<file path="src/rtl/fetch_ctrl_pkg.sv">
// rtl/fetch_ctrl_pkg.sv - shared fetch definitions: state encoding, halt word, word size
package fetch_ctrl_pkg;

  typedef enum logic [1:0] {
    ST_IDLE  = 2'd0,
    ST_RUN   = 2'd1,
    ST_HALT  = 2'd2,
    ST_FAULT = 2'd3
  } fetch_state_t;

  localparam logic [31:0] DEFAULT_HALT_INSTR = 32'h0010_0073;
  localparam int unsigned WORD_BYTES         = 4;

  function automatic logic [31:0] sat_inc(input logic [31:0] v);
    return (v == 32'hFFFF_FFFF) ? v : v + 32'd1;
  endfunction

endpackage

</file>
<file path="src/rtl/fetch_addr_check.sv">
// rtl/fetch_addr_check.sv - flags misaligned or out-of-range word addresses
module fetch_addr_check
  import fetch_ctrl_pkg::*;
#(
  parameter int unsigned MEM_SIZE = 256
) (
  input  logic [31:0] pc,
  output logic        bad
);

  // 33-bit limit so MEM_SIZE up to 2^30 words cannot wrap the comparison
  localparam logic [32:0] LIMIT = 33'(MEM_SIZE) * 33'(WORD_BYTES);

  always_comb begin
    bad = (pc[1:0] != 2'b00) || ({1'b0, pc} >= LIMIT);
  end

endmodule

</file>
<file path="src/rtl/fetch_ctrl.sv">
// rtl/fetch_ctrl.sv - PC sequencing, stall/redirect/halt and fetch fault trapping
module fetch_ctrl
  import fetch_ctrl_pkg::*;
#(
  parameter int unsigned MEM_SIZE   = 256,
  parameter logic [31:0] RESET_PC   = 32'h0000_0000,
  parameter logic [31:0] HALT_INSTR = DEFAULT_HALT_INSTR
) (
  input  logic        clk,
  input  logic        rst_n,
  input  logic        start,
  input  logic        stall,
  input  logic        redirect_valid,
  input  logic [31:0] redirect_pc,
  output logic [31:0] imem_addr,
  input  logic [31:0] imem_data,
  output logic [31:0] instr,
  output logic        instr_valid,
  output logic [31:0] pc,
  output logic        halted,
  output logic        fault,
  output logic [31:0] fault_addr,
  output logic [31:0] retired
);

  fetch_state_t state;
  logic [31:0]  pc_q;
  logic         bad;
  logic         is_halt;

  fetch_addr_check #(.MEM_SIZE(MEM_SIZE)) u_addr_check (
    .pc  (pc_q),
    .bad (bad)
  );

  assign imem_addr   = pc_q;
  assign pc          = pc_q;
  assign instr       = imem_data;
  assign is_halt     = (imem_data == HALT_INSTR);
  // A bad PC never reaches decode, even if the stale memory word looks legal
  assign instr_valid = (state == ST_RUN) && !bad && !stall;
  assign halted      = (state == ST_HALT);
  assign fault       = (state == ST_FAULT);

  always_ff @(posedge clk or negedge rst_n) begin
    if (!rst_n) begin
      state      <= ST_IDLE;
      pc_q       <= RESET_PC;
      fault_addr <= 32'd0;
      retired    <= 32'd0;
    end else begin
      if (instr_valid) begin
        retired <= sat_inc(retired);
      end
      case (state)
        ST_IDLE: begin
          if (start) begin
            state <= ST_RUN;
            pc_q  <= RESET_PC;
          end
        end
        ST_RUN: begin
          if (bad) begin
            state      <= ST_FAULT;
            fault_addr <= pc_q;
          end else if (!stall) begin
            if (is_halt) begin
              state <= ST_HALT;
            end else if (redirect_valid) begin
              pc_q <= redirect_pc;
            end else begin
              pc_q <= pc_q + 32'd4;
            end
          end
        end
        ST_HALT, ST_FAULT: begin
          if (start) begin
            state      <= ST_RUN;
            pc_q       <= RESET_PC;
            retired    <= 32'd0;
            fault_addr <= 32'd0;
          end
        end
        default: state <= ST_IDLE;
      endcase
    end
  end

endmodule

</file>
<file path="config.mk">
export PLATFORM = asap7
export DESIGN_NAME = fetch_ctrl
export DESIGN_NICKNAME = d
export VERILOG_FILES = /design/src/rtl/fetch_ctrl_pkg.sv /design/src/rtl/fetch_addr_check.sv /design/src/rtl/fetch_ctrl.sv
export SDC_FILE = /design/constraint.sdc
export NUM_CORES = 1
export LEC_CHECK = 0
export ABC_CLOCK_PERIOD_IN_PS = 870
export BUFFER_PORTS_ARGS = -buffer_cell BUFx2_ASAP7_75t_R
export CORE_MARGIN = 1.5
export CORE_UTILIZATION = 50
export CORNER = WC
export CTS_BUF_LIST = BUFx2_ASAP7_75t_R
export DETAILED_ROUTE_END_ITERATION = 10
export PLACE_DENSITY = 0.88
export SYNTH_ARGS = -nofsm -noshare
export SYNTH_HDL_FRONTEND = slang
export SYNTH_HIERARCHICAL = 1
export SYNTH_MINIMUM_KEEP_SIZE = 0
export SYNTH_SLANG_ARGS = --single-unit
</file>
<file path="constraint.sdc">
# times in ps, capacitances in fF
create_clock -name clk -period 870 [get_ports clk]
set_input_delay 43.5 -clock clk [delete_from_list [all_inputs] [get_ports clk]]
set_output_delay 43.5 -clock clk [all_outputs]
set_load 2 [all_outputs]
</file>
After elaboration in Yosys (flattened, before gate mapping)
Index checks and enable logic that the tools add are counted.
{"block": "classes", "magnitude_cmp": 1, "reduce_logical": 13, "n_mux": 17, "eq_ne": 13, "add_sub_neg": 2}
{"operator": "$mux W32", "count": 10}
{"operator": "$pmux W32 S2", "count": 2}
{"operator": "$add A32 B1 Y32 const B", "count": 1}
{"operator": "$add A32 B3 Y32 const B", "count": 1}
{"operator": "$eq A32 B21 Y1 const B", "count": 1}
{"operator": "$eq A32 B32 Y1 const B", "count": 1}
{"operator": "$ge A32 B11 Y1 const B", "count": 1}
{"operator": "$ne A2 B2 Y1 const B", "count": 5}
{"operator": "$mux W2", "count": 4}
{"operator": "$ne A3 B3 Y1 const B", "count": 2}
{"operator": "$reduce_and A3 Y1", "count": 2}
{"operator": "$eq A2 B2 Y1 const B", "count": 2}
{"operator": "$pmux W2 S2", "count": 1}
{"operator": "$reduce_and A4 Y1", "count": 1}
{"operator": "$reduce_bool A2 Y1", "count": 2}
{"operator": "$reduce_or A3 Y1", "count": 1}
{"operator": "$eq A2 B1 Y1 const B", "count": 1}
{"operator": "$logic_and A1 B1 Y1", "count": 2}
{"operator": "$logic_not A1 Y1", "count": 2}
{"operator": "$logic_not A2 Y1", "count": 1}
{"operator": "$ne A2 B1 Y1 const B", "count": 1}
{"operator": "$reduce_or A2 Y1", "count": 1}
{"operator": "$logic_or A1 B1 Y1", "count": 1}
{"block": "word_totals", "ff_bits": 98, "elab_cells": 50, "out_inout_bits": 163}

Longest topological paths before layout
Gate-level depths: netlist of run 1.
{"block": "depth", "depth_word": 8, "depth_mapped": 14, "ltp_nobuf": 10}

By module
The synthesis of run 1 kept the hierarchy.
{"module": "fetch_ctrl", "cells_each": 689, "instances": 1, "area_each_um2": 88.792}
{"module": "fetch_addr_check", "cells_each": 7, "instances": 1, "area_each_um2": 0.744}

Worst setup path before layout of run 1
OpenSTA, ideal clock, no wires.
{"block": "synth_timing", "path_type": "reg2reg", "start": "register pc_q[16] (netlist: imem_addr[16])", "end": "register retired[12]", "t_arrival_ps": 691.8, "stages_incl_launch_ff": 13, "path_slack_ps": 145.7, "required_ps": 837.5, "path_buffers": 3, "synth_period_minus_slack_ps": 724.3, "cell_sequence": "DFFASRHQNx1 INVx1 OR4x1 OR5x1 OR3x1 OR4x1 BUFx2 INVx1 BUFx2 AND5x1 AO21x1 OA211x2 BUFx6f"}
{"block": "synth_via", "elab_chain_cells": 8}
{"item": "start: declaration", "line": "fetch_ctrl.sv:27", "text": "logic [31:0] pc_q;"}
{"item": "start signal: assignment", "line": "fetch_ctrl.sv:70", "text": "pc_q <= redirect_pc;"}
{"item": "start signal: assignment", "line": "fetch_ctrl.sv:72", "text": "pc_q <= pc_q + 32'd4;"}
{"item": "$ge A32 B11 Y1 (*)", "line": "fetch_addr_check.sv:15", "text": "bad = (pc[1:0] != 2'b00) || ({1'b0, pc} >= LIMIT);"}
{"item": "$logic_or A1 B1 Y1 (*)", "line": "fetch_addr_check.sv:15"}
{"item": "named net bad", "line": "fetch_ctrl.sv:28", "text": "logic bad;"}
{"item": "$logic_not A1 Y1 (*)", "line": "fetch_ctrl.sv:41", "text": "assign instr_valid = (state == ST_RUN) && !bad && !stall;"}
{"item": "$logic_and A1 B1 Y1 (*) (2 in series)", "line": "fetch_ctrl.sv:41"}
{"item": "named net instr_valid", "line": "fetch_ctrl.sv:18", "text": "output logic instr_valid,"}
{"item": "$mux W32 (*)", "line": "fetch_ctrl.sv:52", "text": "if (instr_valid) begin"}
{"item": "$mux W32", "line": "fetch_ctrl.sv:77", "text": "if (start) begin"}
{"item": "$mux W32 (*)", "line": "fetch_ctrl.sv:55", "text": "case (state)"}
{"item": "end signal: assignment", "line": "fetch_ctrl.sv:53", "text": "retired <= sat_inc(retired);"}
{"item": "end: declaration", "line": "fetch_ctrl.sv:23", "text": "output logic [31:0] retired"}
The timed path passes the listed nets; every way through them passes the cells marked *.
A chain may end at the register's enable or synchronous reset.

Final worst setup path of run 1
{"block": "layout_timing", "start": "register pc_q[16] (netlist: imem_addr[16])", "end": "register pc_q[29] (netlist: imem_addr[29])"}
{"block": "layout_via", "word_cells_on_any_way": 10, "cone_classes": "add/sub: 1; order compare: 1; eq/ne: 1; mux: 5; reduce/logical: 2"}
{"item": "$ge A32 B11 Y1", "line": "fetch_addr_check.sv:15"}
{"item": "$logic_or A1 B1 Y1", "line": "fetch_addr_check.sv:15"}
{"item": "named net bad", "line": "fetch_ctrl.sv:28"}
{"item": "$ne A2 B2 Y1 (no source line)"}
{"item": "$reduce_and A4 Y1 (no source line)"}
The timed path passes the listed nets, and every way through them passes these cells. The select of a mux whose other input is x is not followed.

==> results of run 1 <==
==> registers in the layout, summed over array words and instances (netlist names) <==
signal / count
state: 2
imem_addr: 32
retired: 32
fault_addr: 32
==> cells in the mapped netlist <==
cell / instances
TIEHIx1: 1
OR2x2: 15
AND3x1: 27
AND2x2: 17
AOI211x1: 2
NAND2x2: 1
AOI221x1: 1
AO222x2: 2
INVx1: 113
XNOR2x2: 7
OA211x2: 11
AO32x1: 17
OR5x1: 14
AO21x1: 50
AND5x1: 2
AOI22x1: 7
OR3x1: 28
AO221x1: 19
NOR2x1: 14
BUFx3: 2
OAI21x1: 11
BUFx6f: 2
BUFx2: 106
OA21x2: 45
DFFASRHQNx1: 98
NAND2x1: 22
AND4x1: 13
OR4x1: 26
OA22x2: 1
AOI21x1: 10
AO22x1: 4
NOR3x1: 8
==> per-stage QoR <==
step | setup WS, ps | utilization | hold WS [ps] | instance area [sq um] | power (W)
6_report | 58.9 | 0.640 | 6.98 | 113 | 0.000744
5_1_grt | 44.1 | 0.640 | 0.152 | 113 | 0.000765
4_1_cts | 76.4 | 0.636 | 0.120 | 112 | 0.000737
3_5_place_dp | 93.1 | 0.601 | 81.3 | 106 | 0.000685
3_3_place_gp | 108 | 0.601 | 79.6 | 106 | 0.000678
2_1_floorplan | 146 | - | 15.3 | 93.8 | 0.000598
==> worst register-to-register path, stage delays in order (launching register included) <==
cell	delay [ps]
DFFASRHQNx1	135
INVx1	51
OR4x1	62
OR5x1	75
OR3x1	61
OR4x1	103
INVx1	36
OA21x2	67
BUFx2	95
AND4x1	69
AO221x1	32
==> how the worst max path moves through the flow <==
stage / to / slack (ps)
after global placement: imem_addr[29] / 108
after detailed placement: imem_addr[29] / 93
after global routing: imem_addr[29] / 44
after CTS: imem_addr[29] / 76
after floorplan: retired[12] / 146
final: imem_addr[29] / 59
==> cells by family after synthesis <==
| logic type | count (synthesis) | share of synthesized area |
|---|---|---|
| xor+xnor | 7 | 0.0125 |
| compound gates | 180 | 0.224 |
| flops | 98 | 0.415 |
| other cells | 1 | 0.000489 |
| simple gates | 187 | 0.201 |
| buf+inv | 223 | 0.147 |
==> power groups by stage <==
stage	Combinational [W]	Clock, W	Sequential [W]
after floorplan	0.000432	0	0.000166
after global placement	0.000509	0	0.000168
after detailed placement	0.000516	0	0.000169
after CTS	0.000522	0.0000492	0.000166
after global routing	0.000543	0.0000531	0.000169
final	0.000527	0.0000493	0.000167
==> routing by layer <==
metal,track usage,vias up
M3,0.231,849
M1,-,2867
M4,0.0365,182
M2,0.247,4258
M7,0,-
M5,0.0358,0
M6,0,0
==> area by class of cell <==
| class | count | area [sq um] |
|---|---|---|
| tap | 98 | 2.86 |
| sequential | 98 | 37.1 |
| fill | 936 | 63.5 |
| inverter | 113 | 4.94 |
| clock inverter | 6 | 0.714 |
| clock buffer | 10 | 0.729 |
| multi-input combinational | 374 | 39.2 |
| tie | 98 | 4.29 |
| timing repair buffer | 314 | 23.0 |
==> out/metrics.yaml, run 1 <==
timing:
  hold_violations: 0
  skew_ps: 15.2
  slew_headroom: 0.189
  min_period_over_period: 0.932
  clock.fmax_ghz: 1.23
  setup_viol: 0
  rsz0062_at_grt: "false"
  period_minus_slack_ps: 811
  final_max_slew_viol_count: 0
  worst_pin_slew_ps: 259
  fin_tns_setup_ps: 0
grt:
  grt_usage: 0.113
  grt_start_max_net_pins: 51
  grt_pass1_wl_um: 3870
  grt_pass1_vias: 7466
  grt-ovfl-total: 0
min_path:
  hp-class: "primary input to flop"
  hp-start: "start"
  hold-path-cell-count: 4
  min_to: "state[1]"
floorplan:
  pin_count: 232
  coreArea_sq_um: 176
  dieArea_sq_um: 268
  die_x_um: 16.4
  die_h_um: 16.4
  core.rowCount: 49
  start_util: 0.507
clock_tree:
  clk_latency_ps: 110
  clockRootBuffer: "BUFx2"
  cts_sinks: 98
  cts_buffer_depth: 2
  hold_buffers: 63
  cts_setup_buffers: 0
  clkTransAtPathRegs_ps: 78
  numCtsBuffers: 9
  htreeDepth: 3
  cts_tree: "built"
pwr:
  p_seq_frac: 0.225
  clock_power_share: 0.066
  power.density_nw_per_um2: 6580
  internal_power_w: 0.000410
  p_leak_nw: 1220
  switching_share: 0.447
  combPwrFrac: 0.709
  ir_worst_vdd_mv: 2.67
  power.net_switching_w: 0.000332
setup_path:
  slowest_delay_ps: 135
  crit_cells: 10
  cp-start-kind: "flop"
  startpoint: "imem_addr[16]"
  critPathKind: "flop to flop"
  crit_chain: "INVx1 -> OR4x1 -> OR5x1 -> OR3x1 -> OR4x1 -> INVx1 -> OA21x2 -> BUFx2 -> AND4x1 -> AO221x1"
  cp_slowest_cell: "DFFASRHQNx1"
  cp-end-kind: "flop"
  r2r_setup_slack_ps: 59
  cp.buffers_inverters: 3
  cp.required_ps: 952
  crit_family: "simple AND/OR/NAND/NOR gates"
  reg2reg_to: "imem_addr[29]"
  r2r_cells: 10
  worstReg2RegStart: "imem_addr[16]"
  worstPathArrival_ps: 893
  cp_max_fo: 22
final_layout:
  syn_to_final_growth_pct: 26.1
  mostFrequentLayoutCells: "BUFx2 (321), INVx1 (113), DFFASRHQNx1 (98), TIEHIx1 (98), AO21x1 (50)"
  antenna_cells: 0
  layout_commonest_cell: "BUFx2"
  drive_gt1_frac: 0.423
  fin_cells: 1111
  final_nets: 1077
synthesis:
  synth_area_per_cell_sq_um: 0.129
  seq_area_frac_synth: 0.415
  ys_ff_latch: 98
  yosys_warnings: 33
  synth_cell_types: 32
  syn_inst: 696
  yosys.area.top_type_share: 0.415
  synth_area_sq_um: 89.5
  synth_top_cell_by_area: "DFFASRHQNx1"
  ys_top_cells_by_area: "DFFASRHQNx1 (41%), BUFx2 (8.6%), INVx1 (5.5%)"
placement:
  dp.cells: 1023
  place_congestion: 0.594
  io_buffers: 231
  dpl.hpwl_um: 1950
drt:
  vias_per_cell: 7.34
  final_antenna_net_count: 0
  highest_layer: "M5"
  firstDrtPassIters: 4
  wire_per_inst_um: 2.32
  m2_length_um: 798
  dr_wl_m3_um: 1270
  dr_wl_m4_um: 364
  routed_wl_um: 2570
  drcViolationCount: 0
  drt_iter0_markers: 274
  via_count: 8156
job:
  drv_cap: 0
run_status:
  outcome: "finished, final reports clean"
(Power assumes the default switching activity.)
==> run 2: changes to the inputs <==
ABC_CLOCK_PERIOD_IN_PS = 845   (was 870)
clock period = 845 ps   (was 870 ps; I/O delays follow)
==> run 2 against run 1 <==
  * Critical path depth unchanged
  * Largest power group unchanged
  * Critical endpoint is now imem_addr[11]
  * Global-route usage hardly changed
  * Worst hold slack better by 2.3 ps
  * Combinational power rose by 4.0%
  * Clock skew decreased by 1.2 ps
  * Utilization is 0.92 points higher
  * Flip-flop and latch count is the same
  * Final cell count grew 1.7%
  * Register-to-register slack worse by 12 ps
  * Routed wire length rose by 2.0%
  * Final area grew 1.4%
  * First-iteration DRC count is 18% higher
==> out/metrics.yaml, run 2 (synthesis results as in run 1) <==
clock_tree:
  cts.repair.resized: 0
  clkTransAtPathRegs_ps: 79
  htreeDepth: 3
  hold_buffers: 74
  cts_buffer_depth: 2
  cts_sinks: 98
  clockRootBuffer: "BUFx2"
  numCtsBuffers: 9
  cts_tree: "built"
  clk_latency_ps: 114
  cts_setup_buffers: 0
drt:
  wire_per_inst_um: 2.32
  drt_iter0_markers: 322
  dr_wl_m4_um: 394
  vias_per_cell: 7.40
  final_antenna_net_count: 0
  dr_wl_m3_um: 1270
  drcViolationCount: 0
  m2_length_um: 800
  via_count: 8360
  firstDrtPassIters: 6
  routed_wl_um: 2620
pwr:
  clock_power_share: 0.070
  combPwrFrac: 0.709
  p_seq_frac: 0.222
  power.density_nw_per_um2: 6760
  power.net_switching_w: 0.000346
  ir_worst_vdd_mv: 2.59
  switching_share: 0.447
  p_leak_nw: 1250
  internal_power_w: 0.000427
grt:
  busiest_layer: "M2"
  grt_start_max_net_pins: 45
  grt_pass1_wl_um: 3880
  grt_pass1_vias: 7256
  use_m3: 0.231
  grt-ovfl-total: 0
  m4_usage: 0.0355
  grt.m2_usage: 0.250
  grt_usage: 0.113
setup_path:
  cp-end-kind: "flop"
  crit_end: "imem_addr[11]"
  r2r_cells: 10
  cp_max_fo: 18
  critPathKind: "flop to flop"
  reg2reg_to: "imem_addr[11]"
  r2r_setup_slack_ps: 47
  worstReg2RegStart: "imem_addr[27]"
  cp.required_ps: 935
  worstPathArrival_ps: 888
  startpoint: "imem_addr[27]"
  cp-start-kind: "flop"
floorplan:
  die_h_um: 16.4
  core.rowCount: 49
  coreArea_sq_um: 176
  dieArea_sq_um: 268
  die_x_um: 16.4
  start_util: 0.507
  pin_count: 232
timing:
  fin_tns_setup_ps: 0
  hold_violations: 0
  worst_pin_slew_ps: 238
  skew_ps: 13.9
  setup_viol: 0
  worst_slack_ps: 46.9
  clock.fmax_ghz: 1.25
  final_max_slew_viol_count: 0
  slew_headroom: 0.256
  min_period_over_period: 0.945
  rsz0062_at_grt: "false"
  period_minus_slack_ps: 798
run_status:
  outcome: "finished, final reports clean"
placement:
  io_buffers: 231
  place_ws_ps: 94.2
  dpl.hpwl_um: 1940
  place_congestion: 0.618
final_layout:
  drive_gt1_frac: 0.434
  final_util: 0.649
  syn_to_final_growth_pct: 27.9
  layout_commonest_cell: "BUFx2"
  mostFrequentLayoutCells: "BUFx2 (340), INVx1 (113), DFFASRHQNx1 (98), TIEHIx1 (98), AO21x1 (50)"
  nFillCells: 909
  final_nets: 1096
  antenna_cells: 0
job:
  drv_cap: 0
min_path:
  hp-class: "primary input to async pin"
==> run 2: cell types whose count changed in the layout (fill, tap and decap cells not counted) <==
cell,before,now
INVx5,2,1
BUFx2,321,340
INVx6,0,1
BUFx8,1,0
CKINVDCx5p33,1,2
INVx2,2,0
BUFx5,0,1
INVx3,1,2
==> run 2: worst min path at each step <==
stage	start	endpoint	slack [ps]	cells past startpoint
floorplan	rst_n	fault_addr[0]	14	0
detailed placement	redirect_pc[11]	imem_addr[11]	79	2
finish	rst_n	fault_addr[30]	9	4
global route	redirect_pc[10]	imem_addr[10]	0.3	4
CTS	redirect_pc[24]	imem_addr[24]	0.7	4
global placement	redirect_pc[11]	imem_addr[11]	77	2
==> run 2: worst max-delay path, cell delays in order (launching register included) <==
cell	delay [ps]
DFFASRHQNx1	133
INVx1	52
OR4x1	64
OR5x1	75
OR3x1	60
OR4x1	101
INVx1	34
OA21x2	79
AND2x2	86
AO32x1	58
BUFx2	28
==> run 2: power by group through the flow <==
stage               sequential, W   clock, W  combinational [W]
floorplan                0.000171          0           0.000445
global placement         0.000172          0           0.000528
detailed placement       0.000173          0           0.000532
CTS                      0.000170  0.0000538           0.000540
global route             0.000173  0.0000574           0.000568
finish                   0.000172  0.0000539           0.000548
==> run 2: metal layers <==
| metal | part of all wire | vias up |
|---|---|---|
| M1 | - | 2905 |
| M2 | 0.30 | 4332 |
| M3 | 0.48 | 922 |
| M4 | 0.15 | 201 |
| M5 | 0.060 | 0 |
| M6 | 0 | 0 |
| M7 | 0 | - |
==> run 2: area by class of cell <==
type                            instances  area (sq um)  area share
Tie cell                               98          4.29      0.0374
Inverter                              113          4.94      0.0432
Sequential cell                        98          37.1       0.324
Tap cell                               98          2.86      0.0249
Clock buffer                           10         0.729     0.00636
Clock inverter                          6          1.01     0.00878
Timing Repair Buffer                  333          24.4       0.213
Multi-Input combinational cell        374          39.2       0.342
==> run 2: metrics by stage <==
| stage | power (W) | cells | hold WS, ps | area, sq um |
|---|---|---|---|---|
| floorplan | 0.000615 | 793 | 14.0 | 93.8 |
| global placement | 0.000700 | 1024 | 76.9 | 106 |
| detailed placement | 0.000706 | 1024 | 79.4 | 106 |
| CTS | 0.000765 | 1114 | 0.727 | 113 |
| global route | 0.000799 | 1130 | 0.295 | 115 |
| finish | 0.000774 | 1130 | 9.25 | 115 |
==> run 3: changes to the inputs <==
PLACE_DENSITY = 0.86   (was 0.88)
==> run 3 against run 2 <==
  * Sequential share of layout area shrank 0.10 points
  * Flip-flop and latch count is the same
  * Largest power group unchanged
  * Global-route usage about the same
  * Largest cell class unchanged
  * Utilization up 0.21 points
  * Final area up 0.32%
==> out/metrics.yaml, run 3 (synthesis results as in run 1) <==
run_status:
  outcome: "finished, final reports clean"
setup_path:
  startpoint: "imem_addr[27]"
  critPathKind: "flop to flop"
  cp.required_ps: 933
  cp-end-kind: "flop"
  worstPathArrival_ps: 876
  cp-start-kind: "flop"
  worstReg2RegStart: "imem_addr[27]"
  cp_max_fo: 23
final_layout:
  nFillCells: 904
  drive_gt1_frac: 0.435
  mostFrequentLayoutCells: "BUFx2 (339), INVx1 (113), DFFASRHQNx1 (98), TIEHIx1 (98), AO21x1 (50)"
  syn_to_final_growth_pct: 28.3
  final_nets: 1098
  layout_commonest_cell: "BUFx2"
  antenna_cells: 0
  fin_cells: 1132
drt:
  firstDrtPassIters: 4
  final_antenna_net_count: 0
  dr_wl_m3_um: 1250
  drcViolationCount: 0
  vias_per_cell: 7.28
  m2_length_um: 773
  via_count: 8238
  drt_iter0_markers: 246
  wire_per_inst_um: 2.28
  dr_wl_m4_um: 406
  routed_wl_um: 2590
placement:
  dpl.hpwl_um: 1940
  io_buffers: 231
  place_congestion: 0.606
  dp.cells: 1024
min_path:
  hp-start: "start"
  hp-class: "primary input to flop"
pwr:
  p_leak_nw: 1260
  ir_worst_vdd_mv: 3.42
  clock_power_share: 0.071
  p_seq_frac: 0.221
  internal_power_w: 0.000429
  switching_share: 0.446
  power.density_nw_per_um2: 6760
  combPwrFrac: 0.709
  power.net_switching_w: 0.000346
floorplan:
  core.rowCount: 49
  pin_count: 232
  coreArea_sq_um: 176
  dieArea_sq_um: 268
  die_h_um: 16.4
  die_x_um: 16.4
  start_util: 0.507
clock_tree:
  numCtsBuffers: 9
  cts_tree: "built"
  htreeDepth: 3
  clockRootBuffer: "BUFx2"
  hold_buffers: 78
  cts_buffer_depth: 2
  cts_sinks: 98
  clk_latency_ps: 113
  clkTransAtPathRegs_ps: 82
  cts_setup_buffers: 0
grt:
  grt-ovfl-total: 0
  grt_start_max_net_pins: 63
  grt_pass1_wl_um: 3840
  grt_pass1_vias: 7346
  grt_usage: 0.113
timing:
  slew_headroom: 0.253
  worst_pin_slew_ps: 239
  fin_tns_setup_ps: 0
  final_max_slew_viol_count: 0
  setup_viol: 0
  period_minus_slack_ps: 788
  hold_violations: 0
  rsz0062_at_grt: "false"
  skew_ps: 12.2
  clock.fmax_ghz: 1.27
  min_period_over_period: 0.933
job:
  drv_cap: 0
==> run 3: path summary, 6_finish.rpt <==
| kind | end | slack [ps] | cells after the start |
|---|---|---|---|
| worst min register to register | retired[5] | 88 | 1 |
| max in group asynchronous | retired[13] | 711 | 5 |
| worst min-delay path | retired[9] | 13 | 4 |
| min in group asynchronous | fault_addr[13] | 25 | 5 |
| worst max register to register | imem_addr[8] | 57 | 11 |
| worst max-delay path | imem_addr[8] | 57 | 11 |
==> run 3: power by group through the flow <==
stage	clock, W	combinational (W)	sequential [W]
final	0.0000549	0.000550	0.000171
after global routing	0.0000586	0.000572	0.000173
after floorplan	0	0.000445	0.000171
after global placement	0	0.000529	0.000172
after detailed placement	0	0.000534	0.000173
after CTS	0.0000546	0.000544	0.000170
==> run 3: worst max-delay path: stages (launching register included) <==
cell and delay (ps):
DFFASRHQNx1 130, INVx1 49, OR4x1 63, OR5x1 75, OR3x1 61, OR4x1 101
INVx1 34, OA21x2 60, BUFx3 74, OA21x2 52, AO22x1 32, BUFx2 27
==> run 3: layer usage <==
layer / global-route usage / part of all wire / vias up
M7: 0 / 0.00077 / -
M6: 0 / 0.00039 / 2
M5: 0.0346 / 0.058 / 5
M4: 0.0478 / 0.16 / 195
M3: 0.229 / 0.48 / 902
M2: 0.240 / 0.30 / 4225
M1: - / - / 2909
==> run 3: final cells by class <==
type                            instances  area [sq um]  share of cell area
Inverter                              113          4.94              0.0430
Timing Repair Buffer                  335          24.6               0.214
Tap cell                               98          2.86              0.0249
Multi-Input combinational cell        374          39.2               0.341
Tie cell                               98          4.29              0.0373
Sequential cell                        98          37.1               0.323
Clock buffer                            9         0.656             0.00571
Clock inverter                          7          1.18              0.0103
==> run 3: through the flow <==
| step | hold slack (ps) | util | cell area, sq um | power, W | setup slack, ps |
|---|---|---|---|---|---|
| after CTS | 0.364 | 0.645 | 114 | 0.000769 | 74.3 |
| after detailed placement | 80.5 | 0.602 | 106 | 0.000707 | 93.0 |
| after floorplan | 14.0 | - | 93.8 | 0.000615 | 121 |
| after global placement | 77.9 | 0.602 | 106 | 0.000701 | 103 |
| after global routing | 2.45 | 0.651 | 115 | 0.000804 | 39.3 |
| final | 13.5 | 0.651 | 115 | 0.000777 | 56.7 |
